## config.mk

```make
export PLATFORM = ihp-sg13g2
export DESIGN_NAME = e203_exu_adder_arb
export DESIGN_NICKNAME = d
export VERILOG_FILES = /design/src/rtl/e203_exu_adder_arb.sv
export SDC_FILE = /design/constraint.sdc
export NUM_CORES = 1
export LEC_CHECK = 0
export BUFFER_PORTS_ARGS = -buffer_cell sg13g2_buf_4
export CAP_MARGIN = 20
export CORE_MARGIN = 20
export CORE_UTILIZATION = 36
export DETAILED_ROUTE_END_ITERATION = 10
export PLACE_DENSITY_LB_ADDON = 0.3
export SLEW_MARGIN = 0
export SYNTH_ARGS = -nofsm -noshare
export SYNTH_HDL_FRONTEND = slang
export SYNTH_SLANG_ARGS = --single-unit
```

## constraint.sdc

```tcl
create_clock -name clk -period 1.7 [get_ports clk]
set_input_delay 0.17 -clock clk [delete_from_list [all_inputs] [get_ports clk]]
set_output_delay 0.17 -clock clk [all_outputs]
set_load 0.03 [all_outputs]
```

## src/rtl/e203_exu_adder_arb.sv

```systemverilog
// Arbiter/sequencer for the EXU shared wide adder: MDV (multi-cycle, lockable) vs AGU (single-cycle).
// Optional perf counters are enabled by defining E203_ADDER_ARB_PERF_EN.
module e203_exu_adder_arb #(
  parameter int W         = 35,
  parameter int CW        = 3,
  parameter int STARVE_TH = 4
) (
  input  logic         clk,
  input  logic         rst_n,
  input  logic         flush_pulse,
  input  logic         mdv_req,
  input  logic         mdv_lock,
  output logic         mdv_gnt,
  input  logic [W-1:0] mdv_op1,
  input  logic [W-1:0] mdv_op2,
  input  logic         mdv_add,
  input  logic         mdv_sub,
  output logic [W-1:0] mdv_res,
  input  logic         agu_req,
  output logic         agu_gnt,
  input  logic [W-1:0] agu_op1,
  input  logic [W-1:0] agu_op2,
  output logic [W-1:0] agu_res,
  output logic [W-1:0] adder_op1,
  output logic [W-1:0] adder_op2,
  output logic         adder_add,
  output logic         adder_sub,
  input  logic [W-1:0] adder_res,
  output logic         agu_starve,
  output logic [31:0]  perf_mdv_cyc,
  output logic [31:0]  perf_agu_stall
);

  typedef enum logic {ST_IDLE = 1'b0, ST_MDV = 1'b1} st_e;

  localparam logic [31:0] TH = 32'(STARVE_TH);

  st_e           r_st;
  st_e           w_st_nxt;
  logic          r_last_mdv;
  logic [CW-1:0] r_wait_cnt;
  logic          w_mdv_gnt;
  logic          w_agu_gnt;
  logic          w_agu_stall;

  assign agu_starve  = (32'(r_wait_cnt) >= TH);
  assign w_agu_stall = agu_req & ~w_agu_gnt;

  // Grant and next-state decode; flush only steers the next state, never this cycle's grant.
  always_comb begin
    w_mdv_gnt = 1'b0;
    w_agu_gnt = 1'b0;
    w_st_nxt  = r_st;
    if (rst_n) begin
      case (r_st)
        ST_IDLE: begin
          if (mdv_req && agu_req) begin
            if (agu_starve || r_last_mdv) w_agu_gnt = 1'b1;
            else                          w_mdv_gnt = 1'b1;
          end else begin
            w_mdv_gnt = mdv_req;
            w_agu_gnt = agu_req;
          end
          if (w_mdv_gnt && mdv_lock) w_st_nxt = ST_MDV;
        end
        ST_MDV: begin
          w_mdv_gnt = mdv_req;
          if (!(mdv_req && mdv_lock)) w_st_nxt = ST_IDLE;
        end
        default: w_st_nxt = ST_IDLE;
      endcase
      if (flush_pulse) w_st_nxt = ST_IDLE;
    end
  end

  assign mdv_gnt = w_mdv_gnt;
  assign agu_gnt = w_agu_gnt;

  // Operands are gated to zero when nobody owns the adder.
  always_comb begin
    adder_op1 = '0;
    adder_op2 = '0;
    adder_add = 1'b0;
    adder_sub = 1'b0;
    if (w_mdv_gnt) begin
      adder_op1 = mdv_op1;
      adder_op2 = mdv_op2;
      adder_add = mdv_add;
      adder_sub = mdv_sub;
    end else if (w_agu_gnt) begin
      adder_op1 = agu_op1;
      adder_op2 = agu_op2;
      adder_add = 1'b1;
    end
  end

  assign mdv_res = adder_res;
  assign agu_res = adder_res;

  always_ff @(posedge clk) begin
    if (!rst_n) begin
      r_st       <= ST_IDLE;
      r_last_mdv <= 1'b0;
      r_wait_cnt <= '0;
    end else begin
      r_st <= w_st_nxt;
      if (w_mdv_gnt)      r_last_mdv <= 1'b1;
      else if (w_agu_gnt) r_last_mdv <= 1'b0;
      if (!w_agu_stall)       r_wait_cnt <= '0;
      else if (~&r_wait_cnt)  r_wait_cnt <= r_wait_cnt + 1'b1;
    end
  end

`ifdef E203_ADDER_ARB_PERF_EN
  logic [31:0] r_perf_mdv_cyc;
  logic [31:0] r_perf_agu_stall;

  always_ff @(posedge clk) begin
    if (!rst_n || flush_pulse) begin
      r_perf_mdv_cyc   <= '0;
      r_perf_agu_stall <= '0;
    end else begin
      if (w_mdv_gnt)   r_perf_mdv_cyc   <= r_perf_mdv_cyc + 32'd1;
      if (w_agu_stall) r_perf_agu_stall <= r_perf_agu_stall + 32'd1;
    end
  end

  assign perf_mdv_cyc   = r_perf_mdv_cyc;
  assign perf_agu_stall = r_perf_agu_stall;
`else
  assign perf_mdv_cyc   = '0;
  assign perf_agu_stall = '0;
`endif

endmodule

```

Yosys cells after proc, flatten, opt, wreduce, memory -nomap -nowiden
Cells that the tools add are included.

Flip-flop bits (word level): 5. Input port bits: 183. Logic and storage cells: 39.

$add $sub $neg: 1. $lt $le $gt $ge: 1. Mux-type cells: 22. Bitwise operators: 4. Reduce and logical (&&, ||, !) cells: 8.

Operators by type and width (number): $mux 35 (4); $mux 1 (16); $pmux 1 s2 (2); $add 3x1->3 const B (1); $ge 3x3->1 const B (1); $logic_and 1x1->1 (3); $not 1->1 (3); $reduce_and 3->1 (1); $reduce_and 2->1 (1); $reduce_bool 2->1 (1); $reduce_or 2->1 (1); $and 1x1->1 (1); $logic_or 1x1->1 (1).

Depth between registers and ports, before layout
Gate-level depths: netlist (run 1).

Word-level depth: 9. Depth in mapped cells: 5. Mapped depth without buffers: 4.

Worst setup path before layout (run 1)
No wires, ideal clock.

Path type: flip-flop to output port. From: register r_wait_cnt[2]. To: output port adder_add. Arrival time: 957 ps. Data required time: 1530 ps. Path slack: 573 ps. Stages on the path, launching flop included: 6. Cell sequence: dfrbpq_1 -> or2_1 -> buf_2 -> a21o_1 -> inv_1 -> a21o_1.

Cells in the longest elaborated chain, start to end: 9. Elaborated cells on any way between the ends: 14. Those cells by class: 1 x order compare; 12 x mux; 1 x reduce/logical.

Ends and longest elaborated chain: start: declaration (RTL line 41) `logic [CW-1:0] r_wait_cnt;`; start signal: assignment (RTL line 110) `else if (~&r_wait_cnt) r_wait_cnt <= r_wait_cnt + 1'b1;`; $ge 3x3->1 (RTL line 46) `assign agu_starve = (32'(r_wait_cnt) >= TH);`; $logic_or 1x1->1 (RTL line 58) `if (agu_starve || r_last_mdv) w_agu_gnt = 1'b1;`; $mux 1 (RTL line 58); $mux 1 (RTL line 57) `if (mdv_req && agu_req) begin`; $mux 1 (RTL line 55) `case (r_st)`; $mux 1 (RTL line 54) `if (rst_n) begin`; $pmux 1 s2 (RTL line 55); $mux 1 (RTL line 54); via mdv_gnt (RTL line 13) `output logic mdv_gnt,`; $mux 1 (RTL line 85) `if (w_mdv_gnt) begin`; end: declaration (RTL line 26) `output logic adder_add,`.

The timed path passes the listed nets, and every way through them passes these cells. The select of a mux whose other input is x is not followed.

Final worst setup path (run 1)
From: register r_wait_cnt[2]. To: output port adder_op2[27].

Cells in the longest elaborated chain, start to end: 9. Elaborated cells on any way between the ends: 14. Those cells by class: 1 x order compare; 12 x mux; 1 x reduce/logical.

Ends and longest elaborated chain: $ge 3x3->1 (*) (RTL line 46); $logic_or 1x1->1 (*) (RTL line 58); $mux 1 (RTL line 58); $mux 1 (RTL line 57); $mux 1 (RTL line 55); $mux 1 (RTL line 54); $pmux 1 s2 (RTL line 55); $mux 1 (RTL line 54); $mux 35 (*) (RTL line 85); end: declaration (RTL line 25) `output logic [W-1:0] adder_op2,`.

Mark *: on every way between the ends. The rest lies on a longest branch, timed or not. The select of a mux whose other input is x is not followed.

==> impl_metrics.env, run 1 <==
export IMPL_hold_buffers=0
export IMPL_die_y_um=146
export IMPL_dr_pass1_iters=4
export IMPL_layout_commonest_cell="buf_4"
export IMPL_worstMarginPinSlew_ps=175
export IMPL_grt_usage=0.105
export IMPL_dpl_instance_area_um2=6780
export IMPL_clock_sinks=5
export IMPL_synth_area_leader_cell="buf_1"
export IMPL_cts_path_max_buffers=2
export IMPL_final_cell_mix="225 x buf_4, 72 x a21o_1, 72 x a21oi_1"
export IMPL_r2r_slack_ps=740
export IMPL_fin_cells=593
export IMPL_io_pins=392
export IMPL_area_delta_synth_final_pct=69.5
export IMPL_fin_crit_ps=1470
export IMPL_rr_worst_depth=4
export IMPL_fin_worst_skew_ps=0.185
export IMPL_hold_path_class="primary input to flop"
export IMPL_grt_first_pass_wirelength_mm=24.7
export IMPL_final_area_um2=6830
export IMPL_tns_ps=0
export IMPL_setup_violations_final=0
export IMPL_vias_per_cell=5.02
export IMPL_path_class="flop to output port"
export IMPL_whs_path_depth=2
export IMPL_wl_per_cell_um=29.4
export IMPL_min_to="r_st"
export IMPL_p_leak_nw=310
export IMPL_synth_cell_types=20
export IMPL_nNetsFinal=777
export IMPL_cts_htree_levels=1
export IMPL_core_um2=10800
export IMPL_gp_congestion=0.632
export IMPL_hold_start="flush_pulse"
export IMPL_synth_area_per_cell_um2=9.73
export IMPL_slew_viol_final=0
export IMPL_dieArea_um2=21300
export IMPL_vdd_ir_drop_max_mv=2.24
export IMPL_die_x_um=146
export IMPL_syn_cell_area_um2=4030
export IMPL_cp_max_fo=8
export IMPL_cts_tree="done"
export IMPL_r2r_start="r_wait_cnt[2]"
export IMPL_dp_cells=589
export IMPL_max_freq_mhz=681
export IMPL_wl_mm=17.4
export IMPL_timing_rr_end="r_last_mdv"
export IMPL_num_tap_cells=0
export IMPL_grt_pass1_vias=3166
export IMPL_antenna_found_initial=0
export IMPL_synth_seq_cells=5
export IMPL_layout_drive_gt1_share=0.386
export IMPL_ant_nets=0
export IMPL_status="finished clean"
export IMPL_grt_max_degree=9
export IMPL_synth_cells=414
export IMPL_synth_area_leaders="buf_1 26%, a21o_1 23%, a21oi_1 16%, nand3_1 16%, dfrbpq_1 6.1%"
export IMPL_io_buffer_count=222
export IMPL_vias=2975
export IMPL_clk_latency_ps=150
export IMPL_post_route_period_util=0.864
export IMPL_drv_fanout=0
export IMPL_required_ps=1530
export IMPL_cts_resized_gates=0
export IMPL_rows=27
export IMPL_dp_hpwl_mm=16.0
export IMPL_ys_warn_count=1
export IMPL_rsz0062_at_grt="no"
export IMPL_yosysSeqAreaShare=0.0608
export IMPL_p_per_area_nw_per_um2=149
export IMPL_yosysTopAreaCellShare=0.256
export IMPL_initial_utilization=0.374
export IMPL_finalHoldViolCount=0
export IMPL_worstPathArrival_ps=1300
export IMPL_drc=0
export IMPL_max_slew_margin=0.930
export IMPL_cts_setup_buffers=0
export IMPL_startpoint_type="flop"
export IMPL_cts_root_buf="buf_4"
export IMPL_drv_cap=0
export IMPL_clk_pin_slew_worst_paths_ps=30
export IMPL_total_power_mw=1.02
export IMPL_endpoint_kind="output port"
export IMPL_cts_buffers=3
export IMPL_drtIter0Drc=163
export IMPL_diodes=0
export IMPL_grt_remaining_overflow=0
==> layout make-up <==
type                            instances  area, um^2
Timing Repair Buffer                  282        3660
Sequential cell                         5         245
Multi-Input combinational cell        230        2350
Fill cell                             600        3950
Tie cell                               69         501
Clock inverter                          1        5.44
Clock buffer                            3        43.5
Inverter                                3        16.3
==> worst max-delay path, cell delays in order, from the launching register on <==
cell and delay [ps]:
dfrbpq_1 240, or2_1 170, buf_1 190, buf_1 210, a21oi_1 100, a21o_1 130, buf_4 100
==> kinds of logic after synthesis <==
family          synth area share
other cells              0.00360
simple gates               0.187
flops                     0.0608
buf+inv                    0.351
compound gates             0.397
==> metrics by stage <==
| step | worst slack (ps) | util | hold slack, ps |
|---|---|---|---|
| after floorplan | 573 | - | 229 |
| after global routing | 107 | 0.634 | 144 |
| after detailed placement | 320 | 0.629 | 299 |
| final | 231 | 0.634 | 142 |
| after global placement | 386 | 0.629 | 305 |
| after CTS | 223 | 0.634 | 141 |
==> registers in the layout, indices dropped and copies added (netlist names) <==
| name | cells |
|---|---|
| r_last_mdv | 1 |
| r_wait_cnt | 3 |
| r_st | 1 |
==> routing by layer <==
layer	wire [um]	GRT usage	share of wire	vias to the layer above
Metal5	0	0	0	-
Metal4	143	0.00281	0.0082	0
Metal3	8370	0.179	0.48	37
Metal2	8940	0.245	0.51	1354
Metal1	-	-	-	1584
==> cells in the mapped netlist (all sizes together) <==
master and count:
dfrbpq 5, or2 1, nand2 3, nor2 1
and2 1, tiehi 1, nand3 70, tielo 1
o21ai 2, a21oi 73, nor3 4, buf 174
nor2b 1, inv 3, nand3b 2, a21o 72
==> worst max-delay path by stage <==
stage                  startpoint             to  slack (ps)  cells after the start
finish              r_wait_cnt[2]  adder_op2[27]         230                      6
global route        r_wait_cnt[2]  adder_op2[27]         110                      6
CTS                 r_wait_cnt[2]  adder_op2[18]         220                      6
detailed placement          rst_n  adder_op2[25]         320                      8
global placement            rst_n  adder_op2[27]         390                      8
floorplan           r_wait_cnt[2]      adder_add         570                      5
==> power breakdown <==
part	total (mW)	switching (mW)	internal, mW
clock	0.0966	0.0305	0.0659
sequential	0.167	0.00240	0.165
combinational	0.756	0.405	0.352
(Power assumes the default switching activity.)
==> inputs of run 2 (changes only) <==
--- a/config.mk
+++ b/config.mk
@@ -8,8 +8,9 @@
 export BUFFER_PORTS_ARGS = -buffer_cell sg13g2_buf_4
 export CAP_MARGIN = 20
 export CORE_MARGIN = 20
-export CORE_UTILIZATION = 36
+export CORE_UTILIZATION = 28
 export DETAILED_ROUTE_END_ITERATION = 10
+export HOLD_SLACK_MARGIN = 0.15
 export PLACE_DENSITY_LB_ADDON = 0.3
 export SLEW_MARGIN = 0
 export SYNTH_ARGS = -nofsm -noshare
==> run 2 against run 1 <==
Compared with the run above: global-route usage fell by 1.9 points; register-to-register slack gained 70 ps; sequential power barely moved; non-clock buffer count is 2 higher; sequential share of layout area hardly changed; core utilization down 14 points; wire length down 1.1%; flip-flop and latch count is the same; largest power group unchanged.
==> impl_metrics.env, run 2 (synthesized netlist as in run 1, its figures left out) <==
export IMPL_antenna_found_initial=0
export IMPL_rsz0062_at_grt="no"
export IMPL_grt_remaining_overflow=0
export IMPL_critPathSlowestCell="dfrbpq_1"
export IMPL_ant_nets=0
export IMPL_combPwrFrac=0.738
export IMPL_fin_util=0.491
export IMPL_p_per_area_nw_per_um2=149
export IMPL_n_fill_cell=883
export IMPL_power_frac_clock=0.099
export IMPL_rows=31
export IMPL_grt_first_pass_wirelength_mm=24.7
export IMPL_p_int_uw=586
export IMPL_total_power_mw=1.03
export IMPL_wl_mm=17.3
export IMPL_cts_buffers=3
export IMPL_hold_path_class="primary input to flop"
export IMPL_cts_setup_buffers=0
export IMPL_initial_utilization=0.288
export IMPL_core_um2=14000
export IMPL_clock_sinks=5
export IMPL_drv_cap=0
export IMPL_largest_registers="r_wait_cnt (3), r_last_mdv (1), r_st (1)"
export IMPL_path_class="flop to output port"
export IMPL_tns_ps=0
export IMPL_cp_max_fo=8
export IMPL_fin_cells=595
export IMPL_cts_htree_levels=1
export IMPL_cp_slowest_stage_delay_ps=240
export IMPL_worstPathArrival_ps=1280
export IMPL_slew_viol_final=0
export IMPL_cts_root_buf="buf_4"
export IMPL_wl_per_cell_um=29.0
export IMPL_status="finished clean"
export IMPL_dp_cells=590
export IMPL_vdd_ir_drop_max_mv=4.60
export IMPL_layout_drive_gt1_share=0.390
export IMPL_finalHoldViolCount=0
export IMPL_nNetsFinal=779
export IMPL_diodes=0
export IMPL_dieArea_um2=25600
export IMPL_gp_congestion=0.624
export IMPL_grt_pass1_vias=3162
export IMPL_largest_reg_flops=3
export IMPL_p_leak_nw=501
export IMPL_path_cells="nor2_1, a21oi_2, buf_2, buf_1, a21o_1, buf_4"
export IMPL_die_y_um=160
export IMPL_dr_pass1_iters=4
export IMPL_seqPwrFrac=0.163
export IMPL_io_pins=392
export IMPL_num_tap_cells=0
export IMPL_netSwitchingFraction=0.428
export IMPL_final_area_um2=6870
export IMPL_max_slew_margin=0.929
export IMPL_drv_fanout=0
export IMPL_clk_latency_ps=160
export IMPL_startpoint_type="flop"
export IMPL_max_freq_mhz=690
export IMPL_drtIter0Drc=164
export IMPL_dp_hpwl_mm=15.9
export IMPL_area_delta_synth_final_pct=70.6
export IMPL_power_switching_uw=439
export IMPL_cts_path_max_buffers=2
export IMPL_cts_tree="done"
export IMPL_fin_worst_skew_ps=2.44
export IMPL_vias=2979
export IMPL_grt_max_degree=9
export IMPL_io_buffer_count=222
export IMPL_dpl_instance_area_um2=6810
export IMPL_final_cell_mix="225 x buf_4, 72 x a21o_1, 72 x a21oi_1"
export IMPL_required_ps=1530
export IMPL_layout_commonest_cell="buf_4"
export IMPL_vias_per_cell=5.01
export IMPL_fin_crit_ps=1450
export IMPL_endpoint_kind="output port"
export IMPL_die_x_um=160
export IMPL_drc=0
export IMPL_grt_usage=0.0862
export IMPL_post_route_period_util=0.853
export IMPL_worstMarginPinSlew_ps=178
export IMPL_setup_violations_final=0
export IMPL_top_register="r_wait_cnt"
export IMPL_clk_pin_slew_worst_paths_ps=30
## run 2: power by group through the flow
stage	Clock (mW)	Sequential [mW]	Combinational [mW]
detailed placement	0	0.168	0.750
global placement	0	0.168	0.741
floorplan	0	0.168	0.528
global route	0.112	0.167	0.809
CTS	0.104	0.167	0.753
finish	0.102	0.167	0.757
## run 2: worst paths after layout
| check | cells past startpoint | end | start | slack [ps] |
|---|---|---|---|---|
| min reg2reg | 2 | r_last_mdv | r_last_mdv | 320 |
| max | 6 | adder_op2[18] | r_wait_cnt[2] | 250 |
| min | 3 | r_st | mdv_lock | 160 |
| max reg2reg | 4 | r_wait_cnt[2] | r_wait_cnt[2] | 810 |
## run 2: metrics by stage
step                      worst slack [ps]  hold slack [ps]
final                                  250              158
after global placement                 346              298
after CTS                              224              156
after floorplan                        573              229
after global routing                   119              157
after detailed placement               338              307
## run 2: per-layer routing
layer   track usage  vias to the layer above  wire length (um)  share of wire
Metal5            0                        -                 0              0
Metal4      0.00247                        0               287          0.017
Metal3        0.146                       55              8040           0.47
Metal2        0.203                     1334              8930           0.52
Metal1            -                     1590                 -              -
## run 2: layout make-up
class                      instances  area (um^2)  area share
multi-input combinational        230         2350       0.342
sequential                         5          245      0.0356
clock buffer                       3         43.5     0.00634
clock inverter                     1         5.44    0.000792
tie                               69          501      0.0729
inverter                           3         16.3     0.00238
timing repair buffer             284         3710       0.539
## run 2: timing repair
item,4_1_cts,5_1_grt
hold buffers,1,0
hold endpoints to repair,1,0
setup endpoints to repair,0,0
gates resized for setup,0,0
## run 2: worst max-delay path: cells and delay by family (launching register included)
family	cells	cell delay, ps
AO/OA/AOI/OAI	2	320
buffers and inverters	3	480
flip-flops	1	240
AND/OR/NAND/NOR	1	80
==> inputs of run 3 (changes only) <==
--- a/config.mk
+++ b/config.mk
@@ -10,6 +10,7 @@
 export CORE_MARGIN = 20
 export CORE_UTILIZATION = 28
 export DETAILED_ROUTE_END_ITERATION = 10
+export GPL_TIMING_DRIVEN = 0
 export HOLD_SLACK_MARGIN = 0.15
 export PLACE_DENSITY_LB_ADDON = 0.3
 export SLEW_MARGIN = 0
==> run 3 against run 2 <==
Compared with the run above: final cell count is 37% higher; total power is 28% higher; register-to-register slack worse by 160 ps; clock skew hardly changed; critical endpoint is now adder_op1[8]; largest cell class unchanged; largest power group unchanged; highest routed layer unchanged.
==> impl_metrics.env, run 3 (synthesized netlist as in run 1, its figures left out) <==
export IMPL_ant_nets=0
export IMPL_setup_violations_final=0
export IMPL_nNetsFinal=1000
export IMPL_vias=3693
export IMPL_path_class="flop to output port"
export IMPL_drv_fanout=0
export IMPL_total_power_mw=1.31
export IMPL_grt_usage=0.113
export IMPL_n_fill_cell=792
export IMPL_dieArea_um2=25600
export IMPL_vdd_ir_drop_max_mv=3.08
export IMPL_critPathSlowestCell="dfrbpq_1"
export IMPL_worstMarginPinSlew_ps=190
export IMPL_cp_max_fo=8
export IMPL_grt_max_degree=9
export IMPL_cp_slowest_stage_delay_ps=240
export IMPL_cp_common_cell="buf_4"
export IMPL_seqPwrFrac=0.127
export IMPL_p_int_uw=731
export IMPL_diodes=0
export IMPL_cts_setup_buffers=0
export IMPL_io_buffer_count=291
export IMPL_top_register="r_wait_cnt"
export IMPL_use_metal4=0.00300
export IMPL_gp_congestion=0.663
export IMPL_cts_tree="done"
export IMPL_max_freq_mhz=640
export IMPL_grt_remaining_overflow=0
export IMPL_die_x_um=160
export IMPL_fin_worst_skew_ps=2.08
export IMPL_core_um2=14000
export IMPL_clk_latency_ps=160
export IMPL_required_ps=1530
export IMPL_worstPathArrival_ps=1390
export IMPL_place_ws_ps=51.0
export IMPL_use_metal3=0.179
export IMPL_path_cells="nor2_1, a21oi_2, buf_4, buf_2, buf_8, buf_1, a21o_1, buf_4"
export IMPL_layout_commonest_cell="buf_4"
export IMPL_post_route_period_util=0.919
export IMPL_slew_viol_final=0
export IMPL_combPwrFrac=0.797
export IMPL_busiest_layer="Metal2"
export IMPL_rows=31
export IMPL_max_slew_margin=0.924
export IMPL_rsz0062_at_grt="no"
export IMPL_cp_buffers_inverters=5
export IMPL_worst_path_dominant_cell_family="buffers and inverters"
export IMPL_status="finished clean"
export IMPL_final_cell_mix="295 x buf_4, 180 x buf_1, 72 x a21o_1, 72 x a21oi_1, 70 x nand3_1"
export IMPL_initial_utilization=0.288
export IMPL_wl_per_cell_um=27.6
export IMPL_drc=0
export IMPL_clk_pin_slew_worst_paths_ps=30
export IMPL_fin_crit_ps=1560
export IMPL_dr_pass1_iters=4
export IMPL_p_leak_nw=393
export IMPL_cts_buffers=3
export IMPL_layout_drive_gt1_share=0.402
export IMPL_startpoint_type="flop"
export IMPL_finalHoldViolCount=0
export IMPL_hold_path_class="primary input to flop"
export IMPL_drv_cap=0
export IMPL_power_frac_clock=0.075
export IMPL_tns_ps=0
export IMPL_cts_path_max_buffers=2
export IMPL_grtUsagemetal2=0.282
export IMPL_largest_reg_flops=3
export IMPL_die_y_um=160
export IMPL_netSwitchingFraction=0.443
export IMPL_dp_hpwl_mm=20.9
export IMPL_drtIter0Drc=140
export IMPL_p_per_area_nw_per_um2=144
export IMPL_clock_sinks=5
export IMPL_area_delta_synth_final_pct=126
export IMPL_io_pins=392
export IMPL_largest_registers="r_wait_cnt (3), r_last_mdv (1), r_st (1)"
export IMPL_antenna_found_initial=0
export IMPL_worst_slack_ps=138
export IMPL_power_switching_uw=582
export IMPL_wl_mm=22.5
export IMPL_endpoint_kind="output port"
export IMPL_grt_pass1_vias=3920
export IMPL_cts_htree_levels=1
export IMPL_cts_root_buf="buf_4"
export IMPL_grt_first_pass_wirelength_mm=32.0
export IMPL_num_tap_cells=0
export IMPL_vias_per_cell=4.53
run 3: per-layer routing:
layer,vias to the layer above,wire length (um)
Metal1,2029,-
Metal2,1610,12100
Metal3,54,10000
Metal4,0,354
Metal5,-,0
run 3: power groups by stage:
stage	Clock (mW)	Sequential (mW)	Combinational [mW]
2_1_floorplan	0	0.168	0.528
3_3_place_gp	0	0.168	0.993
3_5_place_dp	0	0.169	1.03
4_1_cts	0.101	0.167	1.04
5_1_grt	0.107	0.168	1.11
6_report	0.0989	0.167	1.05
run 3: worst paths after layout:
kind | from | to | slack [ps] | cells past startpoint
setup / recovery | r_wait_cnt[2] | adder_op1[8] | 140 | 8
hold / removal | mdv_lock | r_st | 160 | 3
setup reg to reg | r_st | r_last_mdv | 650 | 6
hold reg to reg | r_last_mdv | r_last_mdv | 320 | 2
run 3: what timing repair did:
item                                    CTS  global route
endpoints found under the setup margin    0            24
resized for setup                         0             1
hold buffers                              1             0
endpoints found under the hold margin     1             0
run 3: final cells by class:
cell class                 count  area [um^2]  share of cell area
clock inverter                 1         5.44            0.000599
timing repair buffer         331         4530               0.498
sequential                     5          245              0.0270
clock buffer                   3         43.5             0.00479
multi-input combinational    230         2350               0.259
buffer                       174         1400               0.154
tie                           69          501              0.0551
inverter                       3         16.3             0.00180
run 3: tightest hold or removal path, cell delays in order:
cell    delay, ps
buf_4          60
inv_1          30
nor3_1         30
run 3: per-stage QoR:
| stage | hold WS [ps] | util | instance area [um^2] | cells |
|---|---|---|---|---|
| 2_1_floorplan | 229 | - | 4510 | 481 |
| 3_3_place_gp | 296 | 0.624 | 8740 | 772 |
| 3_5_place_dp | 306 | 0.644 | 9020 | 811 |
| 4_1_cts | 158 | 0.649 | 9090 | 816 |
| 5_1_grt | 170 | 0.649 | 9090 | 816 |
| 6_report | 161 | 0.649 | 9090 | 816 |
